### src/rtl/ov7670_pkg.sv
// rtl/ov7670_pkg.sv - shared constants and types for the OV7670 SCCB configurator
package ov7670_pkg;

  localparam int NUM_REGS = 8;

  localparam logic [7:0] REG_COM7  = 8'h12;
  localparam logic [7:0] REG_CLKRC = 8'h11;
  localparam logic [7:0] REG_COM3  = 8'h0C;
  localparam logic [7:0] REG_COM14 = 8'h3E;
  localparam logic [7:0] REG_COM15 = 8'h40;
  localparam logic [7:0] REG_COM17 = 8'h42;

  localparam logic [7:0] DELAY_MARK = 8'hFF;

  typedef enum logic [3:0] {
    S_IDLE,
    S_LOAD,
    S_START,
    S_BIT,
    S_STOP,
    S_GAP,
    S_DELAY,
    S_NEXT,
    S_FINISH
  } sccb_state_t;

  typedef struct packed {
    logic [7:0] addr;
    logic [7:0] data;
  } reg_entry_t;

endpackage

### src/rtl/ov7670_reg_rom.sv
// rtl/ov7670_reg_rom.sv - boot register table: QCIF RGB565, optional colour bars
import ov7670_pkg::*;

module ov7670_reg_rom #(
  parameter int TEST_PATTERN = 0
) (
  input  logic [3:0] index,
  output reg_entry_t entry
);

  always_comb begin
    entry = '{addr: DELAY_MARK, data: 8'h00};
    case (index)
      4'd0: entry = '{addr: REG_COM7,  data: 8'h80};
      4'd1: entry = '{addr: DELAY_MARK, data: 8'h00};
      4'd2: entry = '{addr: REG_COM7,  data: 8'h0C};
      4'd3: entry = '{addr: REG_CLKRC, data: 8'hC0};
      4'd4: entry = '{addr: REG_COM3,  data: 8'h08};
      4'd5: entry = '{addr: REG_COM15, data: 8'hD0};
      4'd6: entry = '{addr: REG_COM14, data: 8'h00};
      4'd7: entry = '{addr: REG_COM17, data: (TEST_PATTERN != 0) ? 8'h08 : 8'h00};
      default: entry = '{addr: DELAY_MARK, data: 8'h00};
    endcase
  end

endmodule

### src/rtl/ov7670_sccb_config.sv
// rtl/ov7670_sccb_config.sv - walks the register table issuing SCCB 3-phase writes
import ov7670_pkg::*;

module ov7670_sccb_config #(
  parameter int         CLK_DIV      = 125,
  parameter logic [7:0] DEV_ID       = 8'h42,
  parameter int         RESET_DELAY  = 50000,
  parameter int         TEST_PATTERN = 0
) (
  input  logic       CLOCK,
  input  logic       RESET_N,
  input  logic       START,
  output logic       SIOC,
  output logic       SIOD_OUT,
  output logic       SIOD_OE,
  output logic       BUSY,
  output logic       DONE,
  output logic [3:0] REG_INDEX
);

  localparam int CW = (CLK_DIV > 1) ? $clog2(CLK_DIV) : 1;
  localparam int DW = (RESET_DELAY > 1) ? $clog2(RESET_DELAY) : 1;
  localparam logic [CW-1:0] TICK_LAST = CW'(CLK_DIV - 1);
  localparam logic [DW-1:0] DLY_LAST  = DW'(RESET_DELAY - 1);
  localparam logic [3:0]    IDX_LAST  = 4'(NUM_REGS - 1);

  sccb_state_t   state_q, state_d;
  logic [CW-1:0] div_q, div_d;
  logic [DW-1:0] dly_q, dly_d;
  logic [1:0]    qtr_q, qtr_d;
  logic [3:0]    bit_q, bit_d;
  logic [1:0]    byte_q, byte_d;
  logic [3:0]    idx_q, idx_d;

  reg_entry_t entry;
  logic       tick;
  logic       bus_phase;
  logic [7:0] cur_byte;
  logic       cur_bit;

  ov7670_reg_rom #(.TEST_PATTERN(TEST_PATTERN)) u_rom (
    .index (idx_q),
    .entry (entry)
  );

  assign tick      = (div_q == TICK_LAST);
  assign bus_phase = (state_q == S_START) || (state_q == S_BIT) ||
                     (state_q == S_STOP)  || (state_q == S_GAP);

  always_comb begin
    cur_byte = entry.data;
    case (byte_q)
      2'd0:    cur_byte = DEV_ID;
      2'd1:    cur_byte = entry.addr;
      default: cur_byte = entry.data;
    endcase
    cur_bit = cur_byte[3'd7 - bit_q[2:0]];
  end

  always_ff @(posedge CLOCK or negedge RESET_N) begin
    if (!RESET_N) begin
      state_q <= S_IDLE;
      div_q   <= '0;
      dly_q   <= '0;
      qtr_q   <= '0;
      bit_q   <= '0;
      byte_q  <= '0;
      idx_q   <= '0;
    end else begin
      state_q <= state_d;
      div_q   <= div_d;
      dly_q   <= dly_d;
      qtr_q   <= qtr_d;
      bit_q   <= bit_d;
      byte_q  <= byte_d;
      idx_q   <= idx_d;
    end
  end

  always_comb begin
    state_d = state_q;
    div_d   = '0;
    dly_d   = dly_q;
    qtr_d   = qtr_q;
    bit_d   = bit_q;
    byte_d  = byte_q;
    idx_d   = idx_q;

    // The divider restarts at every LOAD/NEXT, so each bus phase begins on a full quarter-bit.
    if (bus_phase) begin
      div_d = tick ? '0 : div_q + 1'b1;
    end

    unique case (state_q)
      S_IDLE: begin
        if (START) state_d = S_LOAD;
      end
      S_LOAD: begin
        qtr_d   = '0;
        bit_d   = '0;
        byte_d  = '0;
        dly_d   = '0;
        state_d = (entry.addr == DELAY_MARK) ? S_DELAY : S_START;
      end
      S_START: begin
        if (tick) begin
          qtr_d = qtr_q + 2'd1;
          if (qtr_q == 2'd1) begin
            qtr_d   = '0;
            state_d = S_BIT;
          end
        end
      end
      S_BIT: begin
        if (tick) begin
          qtr_d = qtr_q + 2'd1;
          if (qtr_q == 2'd3) begin
            if (bit_q == 4'd8) begin
              bit_d  = '0;
              byte_d = byte_q + 2'd1;
              if (byte_q == 2'd2) state_d = S_STOP;
            end else begin
              bit_d = bit_q + 4'd1;
            end
          end
        end
      end
      S_STOP: begin
        if (tick) begin
          qtr_d = qtr_q + 2'd1;
          if (qtr_q == 2'd2) begin
            qtr_d   = '0;
            state_d = S_GAP;
          end
        end
      end
      S_GAP: begin
        if (tick) begin
          qtr_d = qtr_q + 2'd1;
          if (qtr_q == 2'd3) state_d = S_NEXT;
        end
      end
      S_DELAY: begin
        if (dly_q == DLY_LAST) state_d = S_NEXT;
        else                   dly_d   = dly_q + 1'b1;
      end
      S_NEXT: begin
        if (idx_q == IDX_LAST) begin
          state_d = S_FINISH;
        end else begin
          idx_d   = idx_q + 4'd1;
          state_d = S_LOAD;
        end
      end
      S_FINISH: state_d = S_FINISH;
      default:  state_d = S_IDLE;
    endcase
  end

  // Bit 8 of each byte is the released don't-care slot; the pad pull-up supplies the level.
  always_comb begin
    SIOC     = 1'b1;
    SIOD_OUT = 1'b1;
    SIOD_OE  = 1'b1;
    case (state_q)
      S_START: begin
        SIOD_OUT = 1'b0;
        SIOC     = (qtr_q == 2'd0);
      end
      S_BIT: begin
        SIOC = qtr_q[1];
        if (bit_q == 4'd8) SIOD_OE  = 1'b0;
        else               SIOD_OUT = cur_bit;
      end
      S_STOP: begin
        SIOC     = (qtr_q != 2'd0);
        SIOD_OUT = (qtr_q == 2'd2);
      end
      default: ;
    endcase
  end

  assign BUSY      = (state_q != S_IDLE) && (state_q != S_FINISH);
  assign DONE      = (state_q == S_FINISH);
  assign REG_INDEX = idx_q;

endmodule

### config.mk
export PLATFORM = asap7
export DESIGN_NAME = ov7670_sccb_config
export DESIGN_NICKNAME = d
export VERILOG_FILES = /design/src/rtl/ov7670_pkg.sv /design/src/rtl/ov7670_reg_rom.sv /design/src/rtl/ov7670_sccb_config.sv
export SDC_FILE = /design/constraint.sdc
export NUM_CORES = 1
export LEC_CHECK = 0
export ABC_CLOCK_PERIOD_IN_PS = 280
export BUFFER_PORTS_ARGS = -buffer_cell BUFx2_ASAP7_75t_R
export CAP_MARGIN = 15
export CORE_ASPECT_RATIO = 0.8
export CORE_UTILIZATION = 35
export CORNER = BC
export DETAILED_ROUTE_END_ITERATION = 10
export GPL_ROUTABILITY_DRIVEN = 0
export SLEW_MARGIN = 20
export SYNTH_ARGS = -nofsm -noshare
export SYNTH_HDL_FRONTEND = slang
export SYNTH_HIERARCHICAL = 1
export SYNTH_MINIMUM_KEEP_SIZE = 0
export SYNTH_SLANG_ARGS = --single-unit
### constraint.sdc
# times in ps, capacitances in fF
create_clock -name CLOCK -period 280 [get_ports CLOCK]
set_clock_uncertainty 20 [all_clocks]
set_input_delay 42 -clock CLOCK [delete_from_list [all_inputs] [get_ports CLOCK]]
set_output_delay 42 -clock CLOCK [all_outputs]
set_load 0.5 [all_outputs]
==> impl_metrics.json, run 1 <==
{
  "timing.final.ws_setup_ps": -46.9,
  "critical_path_class": "register to output pin",
  "cts_max_level": 2,
  "design.final.nets": 375,
  "routed_wire_length_per_instance_microns": 1.77,
  "postRouteWirelength_microns": 786,
  "combinationalPowerShare_pct": 3.5,
  "row_count": 35,
  "cts_root_buffer": "BUFx4",
  "top_flip_flop_cell_by_instance_count_after_synthesis": "DFFASRHQNx1",
  "clock-sinks": 39,
  "final_layout_size_suffix_gt1_share_pct": 27.9,
  "grt.overflow.total": 0,
  "grtUsagem4_pct": 1.87,
  "critical_path.slowest_cell": "DFFASRHQNx1",
  "synthArstFlopShare_pct": 100,
  "hp-class": "input pin to asynchronous set/reset pin",
  "die_height_microns": 11.6,
  "rsz0062_at_grt": "true",
  "cp.buffers_inverters": 3,
  "grt_pass1_wl_mm": 1.28,
  "crit_path_start_kind": "register",
  "syn2layout_area_growth_pct": 15.7,
  "power.share.sequential_pct": 42.9,
  "initialDrtViolationCount": 78,
  "timing.critical_path.arrival_ps": 265,
  "final-max-slew-violation-count": 0,
  "insertedDiodeCount": 0,
  "dieArea_sq_um": 162,
  "cp-end-kind": "output pin",
  "seq_area_frac_synth_pct": 36.8,
  "coreArea_sq_um": 113,
  "power-per-cell-area_nw_per_um2": 6080,
  "distinct_cell_type_count_of_the_synthesized_netlist": 45,
  "hpwlAfterDp_microns": 579,
  "cts_hold_buffers": 0,
  "worst_path_most_repeated_cell": "OA211x2",
  "use_m3_pct": 10.5,
  "power_uw": 282,
  "timing_worst_slew_pin_value_ps": 139,
  "io_pins": 12,
  "gr_util_m2_pct": 16.0,
  "grt_max_degree": 40,
  "static_power_due_to_leakage_uw": 0.0279,
  "average_footprint_of_a_synthesized_cell_sq_um": 0.130,
  "dp_worst_setup_slack_ps": -6.70,
  "tritoncts": "built",
  "final.fill_count": 586,
  "cts_inserted_buffers": 5,
  "failed_checks": "hold timing, setup timing",
  "via_to_cell_ratio": 6.92,
  "ant_nets": 0,
  "path_clk_slew_ps": 20,
  "wl_m4_microns": 53,
  "routedLengthm2_microns": 366,
  "final_hold_viol_count": 3,
  "max-cap-violations": 0,
  "final-seq-area_sq_um": 14.8,
  "placedInstanceArea_sq_um": 45.3,
  "timing.final.setup_violations": 1,
  "timing.critical_path.required_ps": 218,
  "post-synth-top-area-cell": "DFFASRHQNx1",
  "final_util_pct": 41.2,
  "synthesis.yosys.warnings": 33,
  "maxSlewHeadroom_pct": 56.7,
  "buffer_ports.inserted": 11,
  "wl_m3_microns": 355,
  "max_freq_mhz": 3060,
  "finish.instance_area_sq_um": 46.5,
  "p_int_uw": 193,
  "drt_drc_violations_left": 0,
  "num_vias": 3065,
  "hold_ws_ps": -0.967,
  "worst_ir_drop_vdd_mv": 2.78,
  "swShare_pct": 31.5,
  "fp.dieW_microns": 14.0,
  "multi_input_comb_area_sq_um": 22.1,
  "yosys_register_bits": 39,
  "worstSetupPathDepth": 9,
  "netlist_area_sq_um": 40.2,
  "syn_inst": 309,
  "clockPowerShare_pct": 53.6,
  "drtPass1Iterations": 3,
  "cp_max_fo": 5,
  "ys_top_cells_by_area": "DFFASRHQNx1, AO21x1, OR3x1, OAI21x1, AND3x1",
  "finalWorstPathRequiredPeriod_ps": 327,
  "crit_path_cell_trace": "INVx2 > INVx4 > OA211x2 > AO21x2 > AO221x1 > OA211x2 > OR4x1 > AO32x1 > BUFx3",
  "status": "finished, violations left",
  "worst_r2r_path_depth": 6,
  "clk_latency_ps": 44,
  "crit_path_max_incr_delay_ps": 48,
  "power.net_switching_uw": 88.9,
  "gr-usage-all-layers_pct": 6.04,
  "top_usage_layer": "M2",
  "first_global_vias": 2755,
  "largest_buffer_count_on_any_clock_path": 2,
  "fin_setup_tns_ps": -46.9,
  "crit_family": "compound AO/OA/AOI/OAI gates",
  "start_util_pct": 35.6,
  "area_share_of_the_largest_cell_type_after_synthesis_pct": 36.8,
  "final_min_period_over_clock_period_pct": 117
}
[repair_timing]
| action | CTS | global route |
|---|---|---|
| resized for setup | 2 | 0 |
| setup endpoints to repair | 1 | 1 |
| setup buffers | 2 | 0 |
| cloned | 0 | 0 |
[Yosys cell counts, types with 2 or more instances]
library cell	instances
AO31x2	2
INVx4	2
AO21x1	28
INVx1	29
DFFASRHQNx1	39
BUFx3	2
OA22x2	2
OAI21x1	16
AND2x2	14
AOI21x1	5
NOR2x1	11
AND4x1	8
AND5x1	4
AO32x1	2
OA211x2	7
OR4x1	8
AO22x1	2
OR2x2	5
INVx2	2
AO221x1	5
OR3x1	24
XOR2x2	4
OA21x2	9
AND3x1	21
OR5x1	5
XNOR2x2	2
BUFx2	17
NAND2x1	17
[registers in the layout, summed over array words and instances, names as in the netlist]
signal / cells
dly_q: 16
state_q: 4
div_q: 7
bit_q: 4
byte_q: 2
qtr_q: 2
REG_INDEX: 4
[metrics by stage]
step / cells / hold WS, ps
after global routing: 443 / 4.07
after floorplan: 349 / 5.10
after detailed placement: 433 / 19.3
final: 443 / -0.967
after global placement: 433 / 18.5
after CTS: 443 / 3.52
[kinds of logic after synthesis]
family | after synthesis | share of synthesized area (%)
simple gates | 126 | 29.7
xor+xnor | 7 | 2.83
buf+inv | 54 | 7.95
flops | 39 | 36.8
compound gates | 81 | 22.5
other cells | 2 | 0.218
[cell usage in the layout (no fill, tap or decap), drive strengths merged, types with 3 or more instances in the layout]
master,n
TIEHI,39
AND3,22
OA21,9
BUF,42
OR5,6
TIELO,3
NOR2,11
OR3,25
AND4,9
AND5,4
OR2,6
OAI21,16
AOI21,5
NAND2,17
AND2,15
OA211,7
INV,36
XNOR2,3
XOR2,4
OR4,9
DFFASRHQN,39
AO221,5
AO21,29
[power by group through the flow]
stage               clock network [uW]  registers (uW)  logic [uW]
finish                             151             121        9.91
global placement                     0             125        9.89
CTS                                154             121        9.86
global route                       160             121        10.9
floorplan                            0             125        5.89
detailed placement                   0             125        9.87
[worst paths after layout]
kind	from	endpoint	slack (ps)
worst max-delay path	REG_INDEX[2]	SIOD_OUT	-47
worst min-delay path	RESET_N	dly_q[14]	-1
worst max register to register	div_q[2]	bit_q[0]	24
worst min register to register	byte_q[0]	byte_q[0]	20
max in group asynchronous	RESET_N	byte_q[1]	210
min in group CLOCK	byte_q[0]	byte_q[0]	20
[per-layer routing]
layer	up-vias	share of wire, %
M7	-	0
M6	0	0
M5	0	1.3
M4	14	6.7
M3	132	45
M2	1742	47
M1	1177	-
[cell type report]
class                      instances  share of cell area, %
clock buffer                       6                   1.60
clock inverter                     2                  0.377
inverter                          34                   3.61
multi-input combinational        214                   47.5
sequential                        39                   31.8
tap                               70                   4.39
tie                               42                   3.95
timing repair buffer              36                   6.71
Note: power is estimated with default switching activity, not from simulation.
==> run 2, diff against run 1 <==
--- a/config.mk
+++ b/config.mk
@@ -5,6 +5,7 @@
 export SDC_FILE = /design/constraint.sdc
 export NUM_CORES = 1
 export LEC_CHECK = 0
+export ABC_AREA = 1
 export ABC_CLOCK_PERIOD_IN_PS = 280
 export BUFFER_PORTS_ARGS = -buffer_cell BUFx2_ASAP7_75t_R
 export CAP_MARGIN = 15
==> run 2 against run 1 <==
  * The flow finishes with violations (setup timing)
  * Non-clock buffer count is 1 higher
  * Synthesized cell count is 15% higher
  * Setup slack better by 37 ps
  * Routed wire length increased by 0.13%
  * Critical path depth rose by 1
  * Critical endpoint unchanged
==> impl_metrics.json, run 2 <==
{
  "status": "finished, violations left",
  "failed_checks": "setup timing",
  "drt_drc_violations_left": 0,
  "start_util_pct": 36.3,
  "clockPowerShare_pct": 10.1,
  "synthesis.yosys.warnings": 33,
  "synthArstFlopShare_pct": 100,
  "critical_path_class": "register to output pin",
  "netlist_area_sq_um": 46.4,
  "multi_input_comb_area_sq_um": 27.5,
  "power-per-cell-area_nw_per_um2": 25000,
  "timing.final.ws_setup_ps": -9.47,
  "worst_ir_drop_vdd_mv": 6.10,
  "design.final.nets": 431,
  "largest_register_ff_count": 16,
  "power.net_switching_uw": 701,
  "clk_latency_ps": 43,
  "buffer_ports.inserted": 11,
  "ant_nets": 0,
  "final-seq-area_sq_um": 14.8,
  "grt.overflow.total": 0,
  "tritoncts": "built",
  "via_to_cell_ratio": 6.16,
  "final-max-slew-violation-count": 0,
  "routed_wire_length_per_instance_microns": 1.56,
  "crit_path_max_incr_delay_ps": 47,
  "worst_path_most_repeated_cell": "BUFx3",
  "crit_family": "buffers and inverters",
  "maxSlewHeadroom_pct": 59.4,
  "fp.dieW_microns": 14.9,
  "distinct_cell_type_count_of_the_synthesized_netlist": 41,
  "io_pins": 12,
  "top_flip_flop_cell_by_instance_count_after_synthesis": "DFFASRHQNx1",
  "critical_path.slowest_cell": "DFFASRHQNx1",
  "timing.critical_path.arrival_ps": 227,
  "rsz0062_at_grt": "true",
  "row_count": 37,
  "area_share_of_the_largest_cell_type_after_synthesis_pct": 31.9,
  "drtPass1Iterations": 3,
  "synthTopCellsByCount": "NOR2x1, INVx1, DFFASRHQNx1, NAND2x1, OAI21x1",
  "cp_max_fo": 4,
  "postRouteWirelength_microns": 787,
  "crit_path_start_kind": "register",
  "hpwlAfterDp_microns": 609,
  "num_vias": 3096,
  "cts_max_level": 2,
  "coreArea_sq_um": 128,
  "insertedDiodeCount": 0,
  "hp-class": "input pin to asynchronous set/reset pin",
  "power.share.sequential_pct": 19.7,
  "cts_hold_buffers": 0,
  "first_global_vias": 2898,
  "final_util_pct": 41.7,
  "timing.final.setup_violations": 1,
  "syn_inst": 355,
  "grt_pass1_wl_mm": 1.32,
  "clock-sinks": 39,
  "static_power_due_to_leakage_uw": 0.0286,
  "final.fill_count": 672,
  "timing.critical_path.required_ps": 218,
  "final_layout_size_suffix_gt1_share_pct": 30.1,
  "swShare_pct": 52.7,
  "gr-usage-all-layers_pct": 5.45,
  "combinationalPowerShare_pct": 70.2,
  "max_freq_mhz": 3450,
  "grt_max_degree": 40,
  "crit_path_cell_trace": "INVx2 > BUFx3 > NAND2x1 > AO21x1 > INVx1 > AO221x1 > NAND3x1 > NOR2x1 > OAI21x1 > BUFx3",
  "post-synth-top-area-cell": "DFFASRHQNx1",
  "cts_root_buffer": "BUFx4",
  "register_containing_the_most_flip_flops_in_the_final_layout": "dly_q",
  "path_clk_slew_ps": 21,
  "synthMostInstantiatedCell": "NOR2x1",
  "p_int_uw": 630,
  "final_min_period_over_clock_period_pct": 103,
  "layout.cells.most_common": "NOR2x1",
  "seq_area_frac_synth_pct": 31.9,
  "dieArea_sq_um": 183,
  "max-cap-violations": 0,
  "layout_common_cells": "NOR2x1, DFFASRHQNx1, TIEHIx1",
  "syn2layout_area_growth_pct": 14.8,
  "largest_buffer_count_on_any_clock_path": 2,
  "cts_inserted_buffers": 5,
  "timing_worst_slew_pin_value_ps": 130,
  "finalWorstPathRequiredPeriod_ps": 289,
  "initialDrtViolationCount": 59,
  "top_regs": "dly_q: 16 flops, div_q: 7 flops",
  "average_footprint_of_a_synthesized_cell_sq_um": 0.131,
  "yosys_register_bits": 39,
  "cp-end-kind": "output pin",
  "final_hold_viol_count": 0,
  "fin_setup_tns_ps": -9.47,
  "die_height_microns": 12.3,
  "cp.buffers_inverters": 4,
  "ys_top_cells_by_area": "DFFASRHQNx1, NOR2x1, NAND2x1, OAI21x1, AO21x1"
}
-- run 2: cell count changes after synthesis, sizes merged, moves of 7 or more --
cell	before	now
BUF	20	11
NAND3	1	10
AND4	9	2
OAI21	16	24
OR3	25	0
NAND2	17	52
INV	34	55
OA211	7	0
AND3	22	10
NOR2	11	53
OR4	9	1
-- run 2: layout make-up --
class,instances,share of cell area [%]
timing repair buffer,37,6.05
clock buffer,5,0.958
tap,74,4.05
tie,42,3.45
sequential,39,27.7
multi-input combinational,248,51.7
clock inverter,3,0.547
inverter,55,5.55
-- run 2: worst paths after layout --
kind / startpoint / end / slack [ps] / cells past startpoint
setup / recovery: REG_INDEX[1] / SIOD_OUT / -9 / 10
hold / removal: RESET_N / dly_q[6] / 0.4 / 1
setup reg to reg: state_q[3] / qtr_q[1] / 32 / 8
hold reg to reg: dly_q[9] / dly_q[9] / 25 / 1
max in group asynchronous: RESET_N / div_q[1] / 213 / 1
min in group CLOCK: dly_q[9] / dly_q[9] / 25 / 1
-- run 2: stage by stage --
step	power (uW)	area, sq um	setup slack, ps	hold slack [ps]	cells
2_1_floorplan	1050	48.2	35.9	5.10	395
3_3_place_gp	1130	50.6	14.1	24.1	477
3_5_place_dp	1130	50.6	12.3	25.0	477
4_1_cts	1320	52.7	-11.0	2.35	497
5_1_grt	1390	53.3	-18.9	2.96	503
6_report	1330	53.3	-9.47	0.399	503
-- run 2: repair_timing --
action	in CTS	in global routing
endpoints found under the setup margin	2	2
pin swaps	3	3
setup buffers	12	6
gates resized for setup	7	2
cloned	0	0
-- run 2: logic make-up (layout without fill, tap and decap cells) --
kind of cell | Yosys count | in the layout | share of synthesized area, %
other | 2 | 42 | 0.189
and+or+nand+nor | 151 | 151 | 35.0
buffers and inverters | 66 | 100 | 8.77
xor gates and xnor gates | 8 | 8 | 2.80
DFF | 39 | 39 | 31.9
AOI/OAI and AO/OA | 89 | 89 | 21.4
-- run 2: routing by layer --
metal,vias up,track usage [%],wire (microns),share of wire (%)
M7,-,0,0,0
M6,0,0,0,0
M5,0,0.985,9,1.1
M4,14,1.66,46,5.8
M3,88,10.2,367,47
M2,1749,13.7,363,46
M1,1245,-,-,-
-- run 2: power by group through the flow --
| stage | Sequential, uW | Combinational [uW] | Clock, uW |
|---|---|---|---|
| 2_1_floorplan | 264 | 784 | 0 |
| 3_3_place_gp | 277 | 850 | 0 |
| 3_5_place_dp | 277 | 855 | 0 |
| 4_1_cts | 262 | 920 | 137 |
| 5_1_grt | 266 | 982 | 143 |
| 6_report | 262 | 935 | 134 |
==> run 3, diff against run 2 <==
--- a/config.mk
+++ b/config.mk
@@ -6,7 +6,7 @@
 export NUM_CORES = 1
 export LEC_CHECK = 0
 export ABC_AREA = 1
-export ABC_CLOCK_PERIOD_IN_PS = 280
+export ABC_CLOCK_PERIOD_IN_PS = 330
 export BUFFER_PORTS_ARGS = -buffer_cell BUFx2_ASAP7_75t_R
 export CAP_MARGIN = 15
 export CORE_ASPECT_RATIO = 0.8
==> constraint.sdc (replaced) <==
# times in ps, capacitances in fF
create_clock -name CLOCK -period 330 [get_ports CLOCK]
set_clock_uncertainty 20 [all_clocks]
set_input_delay 49.5 -clock CLOCK [delete_from_list [all_inputs] [get_ports CLOCK]]
set_output_delay 49.5 -clock CLOCK [all_outputs]
set_load 0.5 [all_outputs]
==> run 3 against run 2 <==
  * The run now ends clean
  * Non-clock buffer count decreased by 26
  * Sequential cell count is the same
  * Setup slack better by 22 ps
  * First-iteration DRC count fell by 29%
  * Routed wire length is 6.0% lower
  * Global-route usage down 0.15 points
  * Sequential power shrank 9.9%
  * Final cell count decreased by 5.6%
  * Power down 23%
  * Sequential share of layout area up 1.5 points
==> impl_metrics.json, run 3 (same netlist as run 2, synthesis figures left out) <==
{
  "status": "finished clean",
  "crit_family": "buffers and inverters",
  "first_global_vias": 2719,
  "clk_latency_ps": 42,
  "design.final.nets": 405,
  "cp_max_fo": 8,
  "hold_ws_ps": 8.93,
  "timing.final.setup_violations": 0,
  "final_hold_viol_count": 0,
  "routed_wire_length_per_instance_microns": 1.56,
  "gr-usage-all-layers_pct": 5.29,
  "start_util_pct": 36.3,
  "max_freq_mhz": 3150,
  "timing_worst_slew_pin_value_ps": 127,
  "cp.buffers_inverters": 4,
  "tritoncts": "built",
  "die_height_microns": 12.3,
  "final_layout_size_suffix_gt1_share_pct": 24.9,
  "register_containing_the_most_flip_flops_in_the_final_layout": "dly_q",
  "final_min_period_over_clock_period_pct": 96.2,
  "crit_path_max_incr_delay_ps": 44,
  "cp-end-kind": "output pin",
  "postRouteWirelength_microns": 740,
  "cts_max_level": 2,
  "maxSlewHeadroom_pct": 60.2,
  "fin_setup_tns_ps": 0,
  "largest_register_ff_count": 16,
  "worstSetupPathDepth": 11,
  "row_count": 37,
  "syn2layout_area_growth_pct": 8.95,
  "crit_path_start_kind": "register",
  "layout.cells.most_common": "NOR2x1",
  "via_to_cell_ratio": 6.15,
  "timing.critical_path.arrival_ps": 248,
  "critical_path.slowest_cell": "DFFASRHQNx1",
  "cts_root_buffer": "BUFx4",
  "grt.overflow.total": 0,
  "finalWorstPathRequiredPeriod_ps": 318,
  "clock-sinks": 39,
  "hp-class": "input pin to asynchronous set/reset pin",
  "max-cap-violations": 0,
  "layout_common_cells": "NOR2x1, DFFASRHQNx1, TIEHIx1, NAND2x1, INVx1",
  "static_power_due_to_leakage_uw": 0.0257,
  "dieArea_sq_um": 183,
  "buffer_ports.inserted": 11,
  "power-per-cell-area_nw_per_um2": 20300,
  "coreArea_sq_um": 128,
  "grt_max_degree": 40,
  "largest_buffer_count_on_any_clock_path": 2,
  "post-cts-setup-buffer-count": 0,
  "cts_hold_buffers": 0,
  "path_clk_slew_ps": 16,
  "top_regs": "dly_q: 16 flops, div_q: 7 flops",
  "final-max-slew-violation-count": 0,
  "cts_inserted_buffers": 5,
  "insertedDiodeCount": 0,
  "initialDrtViolationCount": 42,
  "timing.critical_path.required_ps": 261,
  "io_pins": 12,
  "critical_path_class": "register to output pin",
  "rsz0062_at_grt": "false",
  "num_vias": 2923,
  "crit_path_cell_trace": "INVx1 > INVx2 > OAI21x1 > OR2x2 > INVx1 > AND3x1 > OAI21x1 > AO21x1 > OAI21x1 > OAI21x1 > BUFx2",
  "worst_path_most_repeated_cell": "OAI21x1",
  "hpwlAfterDp_microns": 579,
  "worst_ir_drop_vdd_mv": 3.79,
  "worst_r2r_path_depth": 7,
  "grt_pass1_wl_mm": 1.27,
  "ant_nets": 0,
  "drtPass1Iterations": 3,
  "drt_drc_violations_left": 0,
  "fp.dieW_microns": 14.9
}
## run 3: cell types whose count changed in the layout (fill, tap and decap cells not counted)
| cell | delta |
|---|---|
| NAND2x2 | -1 |
| BUFx6f | -2 |
| INVx2 | +2 |
| INVx5 | -2 |
| INVx4 | -1 |
| BUFx3 | -26 |
| NAND2x1 | +1 |
| BUFx2 | +3 |
| INVx3 | -2 |
## run 3: what timing repair did
action | in CTS | in global routing
gates resized for setup | 1 | 2
setup endpoints to repair | 1 | 1
endpoints found under the hold margin | 0 | 0
## run 3: stage by stage
step                power, uW  utilization [%]  std cells  cell area (sq um)  setup slack (ps)
global route             1080             39.5        475               50.6             0.485
detailed placement        938             39.1        469               49.9              47.4
global placement          935             39.1        469               49.9              50.4
CTS                      1040             39.5        475               50.5              1.15
floorplan                 889                -        395               48.2              78.4
finish                   1030             39.5        475               50.6              12.4
## run 3: path summary, 6_finish.rpt
check / from / endpoint / slack (ps)
worst min-delay path: RESET_N / dly_q[5] / 9
worst max register to register: state_q[2] / dly_q[15] / 71
worst min register to register: REG_INDEX[1] / REG_INDEX[1] / 24
worst max-delay path: REG_INDEX[3] / SIOD_OUT / 12
min in group CLOCK: REG_INDEX[1] / REG_INDEX[1] / 24
max in group asynchronous: RESET_N / bit_q[2] / 255
## run 3: layout make-up
type / instances / area (sq um)
Fill cell: 639 / 77.3
Tap cell: 74 / 2.16
Inverter: 55 / 2.93
Multi-Input combinational cell: 248 / 27.5
Tie cell: 42 / 1.84
Timing Repair Buffer: 11 / 0.802
Sequential cell: 39 / 14.8
Clock buffer: 6 / 0.583
## run 3: worst register-to-register path, stage delays in order, from the launching register on
cell and delay, ps:
DFFASRHQNx1 64, NAND2x2 27, NOR2x2 17, NAND2x1 44, NAND2x2 32, NAND2x2 22
OAI21x1 12, NOR2x2 9
## run 3: layer usage
| metal | wire length (microns) | vias up | global-route usage [%] |
|---|---|---|---|
| M3 | 331 | 93 | 9.42 |
| M7 | 0 | - | 0 |
| M5 | 13 | 0 | 1.40 |
| M4 | 50 | 15 | 1.53 |
| M1 | - | 1191 | - |
| M6 | 0 | 0 | 0 |
| M2 | 345 | 1624 | 13.6 |
## run 3: report_power, final
group / total, uW / switching, uW / internal, uW
registers: 236 / 58.5 / 178
clock network: 95.3 / 55.0 / 40.4
logic: 695 / 444 / 250
